--- src/rtl/hazard_sched.sv ---
// hazard_sched: in-order pipeline hazard scheduler.
// Handles three cases:
//   - A taken branch flushes IF/ID.
//   - A load-use hazard inserts a single bubble.
//   - A multi-cycle multiply holds ID/EX and stalls the front end
//     for MUL_LAT-1 cycles.
// Optional stall-cycle counter and its stall_cnt_o port are built
// only when HAZARD_STALL_CNT_EN is defined.
module hazard_sched #(
  parameter int unsigned MUL_LAT = 4
) (
  input  logic        clk_i,
  input  logic        rst_i,
  input  logic        ex_memread_i,
  input  logic [4:0]  ex_rd_addr_i,
  input  logic [4:0]  id_rs1_addr_i,
  input  logic [4:0]  id_rs2_addr_i,
  input  logic        id_use_rs2_i,
  input  logic        id_mul_i,
  input  logic        branch_taken_i,
  output logic        pc_write_o,
  output logic        ifid_write_o,
  output logic        ifid_flush_o,
  output logic        idex_bubble_o,
  output logic        idex_hold_o,
  output logic        mul_busy_o
`ifdef HAZARD_STALL_CNT_EN
  ,
  output logic [15:0] stall_cnt_o
`endif
);

  typedef enum logic {RUN, MUL_WAIT} state_t;

  // The multiply spends one cycle in RUN and the rest in MUL_WAIT.
  // The counter therefore starts at MUL_LAT-2 and exits after reaching zero.
  localparam logic [3:0] MUL_CNT_INIT = 4'(MUL_LAT - 2);

  state_t     state;
  logic [3:0] mul_cnt;
  logic       lu;

  // Load-use hazard: the load in EX writes a register that the ID instruction reads.
  assign lu = ex_memread_i && (ex_rd_addr_i != '0) &&
              ((ex_rd_addr_i == id_rs1_addr_i) ||
               (id_use_rs2_i && (ex_rd_addr_i == id_rs2_addr_i)));

  // Pipeline control decode.
  // Reset is gated in so that reset values hold even while inputs toggle.
  always_comb begin
    pc_write_o    = 1'b1;
    ifid_write_o  = 1'b1;
    ifid_flush_o  = 1'b0;
    idex_bubble_o = 1'b0;
    idex_hold_o   = 1'b0;
    mul_busy_o    = 1'b0;
    if (!rst_i) begin
      case (state)
        RUN: begin
          if (branch_taken_i) begin
            ifid_flush_o = 1'b1;
          end else if (lu) begin
            pc_write_o    = 1'b0;
            ifid_write_o  = 1'b0;
            idex_bubble_o = 1'b1;
          end
        end
        MUL_WAIT: begin
          pc_write_o   = 1'b0;
          ifid_write_o = 1'b0;
          idex_hold_o  = 1'b1;
          mul_busy_o   = 1'b1;
        end
        default: ;
      endcase
    end
  end

  // FSM state and multiply down-counter.
  always_ff @(posedge clk_i or posedge rst_i) begin
    if (rst_i) begin
      state   <= RUN;
      mul_cnt <= '0;
    end else begin
      case (state)
        RUN: begin
          if (!branch_taken_i && !lu && id_mul_i) begin
            state   <= MUL_WAIT;
            mul_cnt <= MUL_CNT_INIT;
          end
        end
        MUL_WAIT: begin
          if (mul_cnt == '0) begin
            state <= RUN;
          end else begin
            mul_cnt <= mul_cnt - 4'd1;
          end
        end
        default: state <= RUN;
      endcase
    end
  end

`ifdef HAZARD_STALL_CNT_EN
  logic [15:0] stall_cnt;
  logic        stall_cyc;

  // Count load-use bubble cycles and multiply-wait cycles.
  // Branch flushes are not counted.
  assign stall_cyc = ((state == RUN) && !branch_taken_i && lu) ||
                     (state == MUL_WAIT);

  // Saturating stall-cycle counter.
  always_ff @(posedge clk_i or posedge rst_i) begin
    if (rst_i) begin
      stall_cnt <= '0;
    end else if (stall_cyc && (stall_cnt != '1)) begin
      stall_cnt <= stall_cnt + 16'd1;
    end
  end

  assign stall_cnt_o = stall_cnt;
`endif

endmodule
--- config.mk ---
export PLATFORM = ihp-sg13g2
export DESIGN_NAME = hazard_sched
export DESIGN_NICKNAME = d
export VERILOG_FILES = /design/src/rtl/hazard_sched.sv
export SDC_FILE = /design/constraint.sdc
export NUM_CORES = 1
export LEC_CHECK = 0
export BUFFER_PORTS_ARGS = -buffer_cell sg13g2_buf_2
export CORE_AREA = 18 18 81 84
export DETAILED_ROUTE_END_ITERATION = 10
export DIE_AREA = 0 0 99 102
export PLACE_DENSITY = 0.5
export SYNTH_ARGS = -nofsm -noshare
export SYNTH_HDL_FRONTEND = slang
export SYNTH_SLANG_ARGS = --single-unit
--- constraint.sdc ---
create_clock -name clk_i -period 1.1 [get_ports clk_i]
set_input_delay 0.11 -clock clk_i [delete_from_list [all_inputs] [get_ports clk_i]]
set_output_delay 0.11 -clock clk_i [all_outputs]
set_load 0.03 [all_outputs]
# Yosys cells after proc, flatten, opt, wreduce, memory -nomap -nowiden
# Cells that the tools add are included.
[word_totals]
register_bits = 5
word_cells = 38
in_bits = 21
output_inout_bits = 6
[op_classes]
bitwise = 1
n_addsub = 1
n_reduce_logical = 11
n_eq_ne = 4
n_mux = 19
[ops]
columns = ["op", "count"]
rows = [
  ["two-way mux 1 bit", 14],
  ["== test 5 bit", 2],
  ["two-way mux 4 bit", 2],
  ["case mux 4 bit (2 select lines)", 1],
  ["logical AND 1 bit", 5],
  ["nonzero test 5 bit", 1],
  ["zero test 4 bit", 1],
  ["inequality test 2 bit, second input constant", 2],
  ["case mux 1 bit (2 select lines)", 2],
  ["subtractor 4 x 1 -> 4 bit, second input constant", 1],
  ["zero test 1 bit", 2],
  ["AND reduction 2 bit", 1],
  ["logical OR 1 bit", 1],
  ["NOT 1 bit", 1],
]

# Depth between registers and ports, before layout
# Gate-level depths: netlist of run 1.
[depth]
ltp_word = 9
depth_mapped = 6

# Worst setup path before layout of run 1
# OpenSTA, ideal clock, no wires.
[synth_timing]
kind = "input to output"
startpoint = "input port ex_rd_addr_i[4]"
endpoint = "output port pc_write_o"
setup_slack_ns = -0.038
required_ns = 0.990
t_arrival_ns = 1.028
cell_stages = 5
path_cell_list = "or4_2 > o21ai_1 > nor3_1 > o21ai_1 > buf_1"
[synth_via]
elab_chain_cells = 8
elab_cells_between_ends = 11
classes_between = "eq/ne: 2; mux: 4; reduce/logical: 5"
[synth_rtl]
columns = ["element", "line_no", "text"]
rows = [
  ["start: declaration", "15", "input logic [4:0] ex_rd_addr_i,"],
  ["== test 5 bit", "46", "(id_use_rs2_i && (ex_rd_addr_i == id_rs2_addr_i)));"],
  ["logical AND 1 bit", "46", ""],
  ["logical OR 1 bit", "45", "((ex_rd_addr_i == id_rs1_addr_i) ||"],
  ["logical AND 1 bit *", "44", "assign lu = ex_memread_i && (ex_rd_addr_i != '0) &&"],
  ["two-way mux 1 bit * (2 in a row)", "--", ""],
  ["case mux 1 bit (2 select lines) *", "--", ""],
  ["two-way mux 1 bit *", "--", ""],
  ["end: declaration", "21", "output logic pc_write_o,"],
]
# Every way passes the cells marked *; elsewhere a longest branch is shown, timed or not.

# Worst setup path after layout of run 1
[layout_timing]
startpoint = "input port ex_rd_addr_i[4]"
endpoint = "output port ifid_write_o"
[layout_via]
elab_chain_cells = 8
elab_cells_between_ends = 11
classes_between = "eq/ne: 2; mux: 4; reduce/logical: 5"
[layout_rtl]
columns = ["element", "line_no", "text"]
rows = [
  ["== test 5 bit", "46", ""],
  ["logical AND 1 bit", "46", ""],
  ["logical OR 1 bit", "45", ""],
  ["logical AND 1 bit *", "44", ""],
  ["two-way mux 1 bit *", "62", "end else if (lu) begin"],
  ["two-way mux 1 bit *", "60", "if (branch_taken_i) begin"],
  ["case mux 1 bit (2 select lines) *", "58", "case (state)"],
  ["two-way mux 1 bit *", "57", "if (!rst_i) begin"],
  ["end: declaration", "22", "output logic ifid_write_o,"],
]
# Marked as above.

==> out/qor.yml, run 1 <==
final_layout_size_suffix_gt1_share_pct: 40.2
drv_fanout: 0
die_h_um: 102
power_switching_w: 0.000229
die_w_um: 99
cts_made_buffers: 3
coreArea_um2: 4010
busiest_layer: "Metal2"
hold_path.class: "reg2reg"
combinationalPowerShare_pct: 37.8
grt_max_degree: 7
hold_buffers: 0
placed_cells: 77
ios: 27
place_congestion: 0.563
tapCellCount: 0
initial_core_util_pct: 18.5
syn_avg_cell_area_um2: 14.3
ys_warn_count: 1
antenna_found_initial: 0
vias: 411
finalSetupViolations: 0
cp.required_ns: 0.99
worstHoldPathCells: 2
r2r_cells: 4
wl_per_cell_um: 22.4
final_antenna_net_count: 0
postRouteWirelength_um: 1830
p_per_area_nw_per_um2: 734
hold_violations: 0
clock.fmax_mhz: 971
worst_clock_skew_ns: 0.00621
cp-end-kind: "output port"
drtIter0Drc: 11
min_period_ns: 1.03
tns_ns: 0
mostFrequentLayoutCell: "buf_2"
cts-root-buf: "buf_2"
p_int_w: 0.000517
max-vdd-ir-drop_uv: 1330
syn_nets: 73
grt_pass1_wl_um: 2930
maxCapViolCount: 0
cts.sinks: 5
syn_to_final_growth_pct: 37.2
htree_levels: 1
clockBufferDepth: 2
rsz0062_at_grt: "no"
finish.utilization_pct: 25.4
diodes: 0
cts_tree: "built"
use_metal2_pct: 6.21
ys_types: 19
ys_seq_area_share_pct: 33.0
drcViolationCount: 0
drt_pass1_iterations: 4
r2r_slack_ns: 0.29
seq_power_share_pct: 48.2
fin_cells: 82
power.clock.fraction_pct: 14.0
max-slew-margin-rel_pct: 93.4
grt_util_metal4_pct: 0
slew_viol_final: 0
viasPerCell: 5.01
arrival_ns: 0.92
crit_path_start_kind: "primary input"
port_buffers: 26
path_class: "in2out"
final_cell_mix: "buf_2 (29), xor2_1 (10), o21ai_1 (5), dfrbpq_1 (5)"
worst_slew_pin_slew_ns: 0.165
num_rows: 17
clk_latency_ns: 0.14
status: "completed"
r2r-start: "mul_cnt[0]"
min_to: "mul_cnt[3]"
dpl.hpwl_um: 1590
synthCells: 52
track_usage_pct: 2.74
path_max_fanout: 3
layout.nets: 104
p_sw_share_pct: 30.7
synth_area_um2: 742
grt-ovfl-total: 0
dieArea_um2: 10100
reg2reg_to: "mul_cnt[1]"
grt_use_metal3_pct: 4.87
finalCritPeriodShare_pct: 93.6
min_from: "mul_cnt[3]"
first_global_vias: 452
cts.clk_slew.worst_paths_ns: 0.03
leakagePower_nw: 191
ys_ff_latch: 5
==> routing by layer <==
metal	wire [um]	vias to the layer above	share of wire [%]
Metal4	0	0	0
Metal1	-	235	-
Metal3	922	0	50
Metal5	0	-	0
Metal2	911	176	50
==> worst max path at each step <==
stage               cells past startpoint             from           end
detailed placement                      7  ex_rd_addr_i[0]  ifid_write_o
finish                                  6  ex_rd_addr_i[4]  ifid_write_o
global route                            6  ex_rd_addr_i[4]    pc_write_o
global placement                        7  ex_rd_addr_i[4]    pc_write_o
CTS                                     7  ex_rd_addr_i[0]  ifid_write_o
floorplan                               5  ex_rd_addr_i[4]    pc_write_o
==> what timing repair did <==
| item | CTS | global route |
|---|---|---|
| setup endpoints to repair | 0 | 3 |
| setup buffers | 0 | 1 |
| gates resized for setup | 0 | 1 |
| hold endpoints to repair | 0 | 0 |
==> state kept, by name, summed over array words and instances (netlist names) <==
name / count
mul_cnt: 4
state: 1
==> cells by family (layout without fill, tap and decap cells) <==
family,Yosys count,in the layout,share of synthesized area [%]
flops,5,5,33.0
simple gates,23,23,30.3
buf+inv,5,35,4.40
xor+xnor,11,11,21.5
compound gates,8,8,10.7
==> stage by stage <==
step	hold slack [ns]	instance area (um^2)	worst slack [ns]	power, W
4_1_cts	0.301	1000	0.0319	0.000751
3_3_place_gp	0.287	971	0.0597	0.000642
2_1_floorplan	0.267	744	-0.0287	0.000559
6_report	0.303	1020	0.0704	0.000747
5_1_grt	0.327	1020	0.00532	0.000790
3_5_place_dp	0.291	971	0.0320	0.000646
==> layout make-up <==
| cell class | instances | area (um^2) |
|---|---|---|
| Multi-Input combinational cell | 42 | 472 |
| Inverter | 2 | 10.9 |
| Fill cell | 283 | 2990 |
| Clock inverter | 1 | 5.44 |
| Clock buffer | 3 | 27.2 |
| Timing Repair Buffer | 29 | 258 |
| Sequential cell | 5 | 245 |
==> worst max-delay path, cell delays in order <==
cell and delay [ns]:
buf_2 0.07, or4_2 0.25, o21ai_1 0.15, nor3_2 0.07
o21ai_1 0.12, buf_2 0.15
==> power by group through the flow <==
stage                     Clock, W  Combinational (W)  Sequential, W
after floorplan                  0           0.000214       0.000345
after global placement           0           0.000280       0.000362
after detailed placement         0           0.000283       0.000364
after CTS                 0.000107           0.000283       0.000361
after global routing      0.000113           0.000312       0.000365
final                     0.000104           0.000282       0.000360
==> cells in the mapped netlist <==
| cell | n | area, um^2 |
|---|---|---|
| nand2_1 | 3 | 21.8 |
| nand2b_1 | 1 | 9.07 |
| buf_1 | 3 | 21.8 |
| nor4_2 | 1 | 21.8 |
| or4_2 | 1 | 16.3 |
| inv_1 | 2 | 10.9 |
| nor2b_1 | 4 | 36.3 |
| xnor2_1 | 1 | 14.5 |
| nor2_1 | 4 | 29.0 |
| xor2_1 | 10 | 145 |
| nor3_2 | 1 | 16.3 |
| a22oi_1 | 2 | 21.7 |
| nor3_1 | 2 | 18.1 |
| nor4_1 | 1 | 10.9 |
| and2_1 | 4 | 36.3 |
| dfrbpq_1 | 5 | 245 |
| a21o_1 | 1 | 12.7 |
| nand3_1 | 1 | 9.07 |
| o21ai_1 | 5 | 45.4 |
Note: power is estimated with default switching activity, not from simulation.
==> run 2: changes to the inputs <==
- RECOVER_POWER: not set -> 50
==> run 2 against run 1 <==
Against the previous run:
- setup slack got worse by 0.00069 ns
- fmax about the same
- global-route usage did not move
- largest power group unchanged
- hold slack unchanged
- clock power hardly changed
- wire length decreased by 0.33%
- cell count unchanged
- clock skew about the same
- count of clock-buffer cells in the layout unchanged
- sequential cell count unchanged
- sequential power is essentially flat
- critical path depth is the same
==> out/qor.yml, run 2 (synthesized netlist as in run 1, its figures left out) <==
die_h_um: 102
tns_ns: 0
largest_reg_flops: 4
cp_num_cells: 6
leakagePower_nw: 191
syn_to_final_growth_pct: 36.4
worst_clock_skew_ns: 0.00616
die_w_um: 99
nFillCells: 286
diodes: 0
vias: 410
htree_levels: 1
status: "completed"
min_period_ns: 1.03
clockBufferDepth: 2
reg2reg_to: "mul_cnt[1]"
startpoint: "ex_rd_addr_i[4]"
drv_fanout: 0
path_class: "in2out"
min_from: "mul_cnt[3]"
drt_pass1_iterations: 4
mostFrequentLayoutCell: "buf_2"
hold_path.class: "reg2reg"
grt_pass1_wl_um: 2930
regMostFlops: "mul_cnt"
dpl.hpwl_um: 1590
crit_path_start_kind: "primary input"
cts_tree: "built"
max-vdd-ir-drop_uv: 1330
cp.required_ns: 0.99
cts-root-buf: "buf_2"
layout.nets: 104
slew_viol_final: 0
coreArea_um2: 4010
max-slew-margin-rel_pct: 93.4
hold_violations: 0
track_usage_pct: 2.74
worst_slew_pin_slew_ns: 0.166
p_per_area_nw_per_um2: 733
clock.fmax_mhz: 971
critical_path.top_delay_family: "simple AND/OR/NAND/NOR gates"
path_max_fanout: 3
rsz0062_at_grt: "no"
grt-ovfl-total: 0
cp-end-kind: "output port"
final_cell_mix: "buf_2 (26), xor2_1 (10), buf_1 (6)"
clk_latency_ns: 0.14
path_buf_inv: 2
first_global_vias: 452
cts.sinks: 5
endpoint: "ifid_write_o"
grt_max_degree: 7
r2r_cells: 4
wl_per_cell_um: 22.3
fin_area_um2: 1010
r2r-start: "mul_cnt[0]"
maxCapViolCount: 0
drtIter0Drc: 28
crit_slowest_cell: "or4_2"
cts_made_buffers: 3
cts.clk_slew.worst_paths_ns: 0.03
arrival_ns: 0.92
initial_core_util_pct: 18.5
dieArea_um2: 10100
worstPathCellList: "buf_2 -> or4_2 -> o21ai_1 -> nor3_2 -> o21ai_1 -> buf_2"
antenna_found_initial: 0
num_rows: 17
port_buffers: 26
drcViolationCount: 0
tapCellCount: 0
final_layout_size_suffix_gt1_share_pct: 36.6
critPathMaxStageDelay_ns: 0.25
finalSetupViolations: 0
dpl_cell_area_um2: 971
hold-worst-slack_ns: 0.303
place_congestion: 0.563
finalCritPeriodShare_pct: 93.7
reg_top3: "mul_cnt (4), state (1)"
r2r_slack_ns: 0.29
power_w: 0.000743
ios: 27
postRouteWirelength_um: 1830
viasPerCell: 5.00
final_antenna_net_count: 0
hold_buffers: 0
-- run 2: worst register-to-register path, stage by stage, from the launching register on --
cell	delay (ns)
dfrbpq_1	0.22
nor4_1	0.17
nand2b_1	0.13
nor2b_1	0.11
a22oi_1	0.06
-- run 2: final cells by class --
| class | instances | area (um^2) | area share, % |
|---|---|---|---|
| sequential | 5 | 245 | 24.2 |
| timing repair buffer | 29 | 252 | 24.9 |
| multi-input combinational | 42 | 472 | 46.6 |
| inverter | 2 | 10.9 | 1.08 |
| clock buffer | 3 | 27.2 | 2.69 |
| clock inverter | 1 | 5.44 | 0.538 |
-- run 2: repair_timing --
item | CTS | global route
setup endpoints to repair | 0 | 3
resized for setup | 0 | 1
setup buffers | 0 | 1
-- run 2: how the worst min path moves through the flow --
| stage | end | slack (ns) | cells after the start |
|---|---|---|---|
| after CTS | mul_cnt[3] | 0.30 | 2 |
| after global placement | mul_cnt[3] | 0.29 | 2 |
| after detailed placement | mul_cnt[3] | 0.29 | 2 |
| after global routing | mul_cnt[3] | 0.33 | 2 |
| after floorplan | mul_cnt[3] | 0.27 | 2 |
| final | mul_cnt[3] | 0.30 | 2 |
-- run 2: report_power, final --
| part | switching [W] | total (W) | internal (W) |
|---|---|---|---|
| registers | 0.0000385 | 0.000360 | 0.000322 |
| logic | 0.000143 | 0.000278 | 0.000135 |
| clock network | 0.0000478 | 0.000104 | 0.0000562 |
-- run 2: stage by stage --
stage               instances  worst slack (ns)  util [%]
finish                     82            0.0697      25.2
CTS                        81            0.0319      25.0
floorplan                  52           -0.0287         -
global route               82           0.00532      25.2
detailed placement         77            0.0320      24.2
global placement           77            0.0597      24.2
-- run 2: routing by layer --
metal / global-route usage (%) / vias to the layer above / routed length [um]
Metal5: 0 / - / 0
Metal4: 0 / 0 / 0
Metal3: 4.87 / 0 / 920
Metal2: 6.21 / 175 / 907
Metal1: - / 235 / -
==> run 3: changes to the inputs <==
- SETUP_SLACK_MARGIN: not set -> 0.15
- clock period: 1.1 -> 1.2 ns (I/O delays scaled with it)
==> run 3 against run 2 <==
Against the previous run:
- highest routed layer is now Metal4
- total power down 5.8%
- design area rose by 13%
- wire length grew 8.4%
- setup slack better by 0.095 ns
- critical path depth is the same
- critical path type unchanged
- register-to-register slack better by 0.11 ns
- cell count grew 4.9%
- non-clock buffer count is 4 higher
- die area stayed put
- clock skew decreased by 0.0031 ns
- sequential share of layout area fell by 2.8 points
==> out/qor.yml, run 3 (synthesized netlist as in run 1, its figures left out) <==
max-vdd-ir-drop_uv: 1110
min_period_ns: 1.04
fin_cells: 86
clock.fmax_mhz: 966
leakagePower_nw: 185
coreArea_um2: 4010
finalSetupViolations: 0
postRouteWirelength_um: 1980
use_metal2_pct: 6.91
fin_area_um2: 1150
die_h_um: 102
hold_buffers: 0
final-seq-area_um2: 245
syn_to_final_growth_pct: 54.5
viasPerCell: 4.92
drv_fanout: 0
grt_max_degree: 7
arrival_ns: 0.92
mostFrequentLayoutCell: "buf_2"
track_usage_pct: 2.93
grt_use_metal3_pct: 4.98
final_cell_mix: "buf_2 (20), buf_1 (11), xor2_1 (10)"
grt_pass1_wl_um: 3120
drt_pass1_iterations: 4
grt-ovfl-total: 0
dpl_cell_area_um2: 963
path_class: "in2out"
cp-end-kind: "output port"
nFillCells: 284
dieArea_um2: 10100
vias: 423
clockBufferDepth: 2
antenna_found_initial: 0
p_per_area_nw_per_um2: 610
worst_slew_pin_slew_ns: 0.182
reg_top3: "mul_cnt (4), state (1)"
drtIter0Drc: 17
cts_made_buffers: 3
finalCritPeriodShare_pct: 86.3
final_antenna_net_count: 0
tapCellCount: 0
busiest_layer: "Metal2"
hold_path.class: "reg2reg"
rsz0062_at_grt: "yes"
layout.nets: 108
hold_violations: 0
cts.sinks: 5
slew_viol_final: 0
port_buffers: 26
final_layout_size_suffix_gt1_share_pct: 33.7
ios: 27
clk_latency_ns: 0.14
status: "completed"
multi_input_area_um2: 472
wl_per_cell_um: 23.0
cp.required_ns: 1.08
cts.clk_slew.worst_paths_ns: 0.04
htree_levels: 1
cts-root-buf: "buf_2"
crit_path_start_kind: "primary input"
placed_cells: 76
die_w_um: 99
first_global_vias: 465
initial_core_util_pct: 18.5
drcViolationCount: 0
dpl.hpwl_um: 1610
diodes: 0
grt_util_metal4_pct: 0
largest_reg_flops: 4
num_rows: 17
place_congestion: 0.561
cts_tree: "built"
worst_clock_skew_ns: 0.00309
regMostFlops: "mul_cnt"
tns_ns: 0
hold-worst-slack_ns: 0.301
max-slew-margin-rel_pct: 92.7
maxCapViolCount: 0
path_max_fanout: 3
[run 3: cell types whose count changed in the layout (fill, tap and decap cells not counted), sizes merged]
cell | previous run | this run
buf | 32 | 36
[run 3: routing by layer]
layer	vias to the layer above	routed length [um]
Metal3	2	932
Metal2	177	1050
Metal4	0	2
Metal1	244	-
Metal5	-	0
[run 3: metrics by stage]
stage | utilization, % | setup slack, ns | power, W
5_1_grt | 28.6 | 0.106 | 0.000747
3_5_place_dp | 24.0 | 0.114 | 0.000594
3_3_place_gp | 24.0 | 0.121 | 0.000587
2_1_floorplan | - | 0.0513 | 0.000512
4_1_cts | 25.7 | 0.150 | 0.000694
6_report | 28.6 | 0.165 | 0.000700
[run 3: power by group]
group          total (W)  switching (W)  internal [W]
Clock          0.0000948      0.0000431     0.0000515
Sequential      0.000329      0.0000337      0.000295
Combinational   0.000276       0.000135      0.000142
Total           0.000700       0.000211      0.000488
[run 3: final cells by class]
cell class	instances	area share, %
clock buffer	3	2.37
clock inverter	1	0.475
inverter	2	0.949
multi-input combinational	42	41.1
sequential	5	21.4
timing repair buffer	33	33.7
[run 3: what timing repair did]
action | 4_1_cts | 5_1_grt
hold endpoints to repair | 0 | 0
setup buffers | 2 | 4
setup endpoints to repair | 3 | 5
pin swaps | 4 | 9
resized for setup | 2 | 6
[run 3: worst paths after layout]
path                       slack, ns            to  cells past startpoint            start
setup / recovery                0.16  ifid_write_o                      6  ex_rd_addr_i[2]
hold / removal                  0.30    mul_cnt[3]                      2       mul_cnt[3]
setup reg to reg                0.40    mul_cnt[1]                      4       mul_cnt[0]
hold reg to reg                 0.30    mul_cnt[3]                      2       mul_cnt[3]
max in group asynchronous       0.85    mul_cnt[2]                      2            rst_i
min in group asynchronous       0.33         state                      2            rst_i
[run 3: critical path: stages]
cell     delay (ns)
buf_16         0.06
or4_2          0.25
o21ai_1        0.14
nor3_2         0.08
o21ai_1        0.12
buf_2          0.15
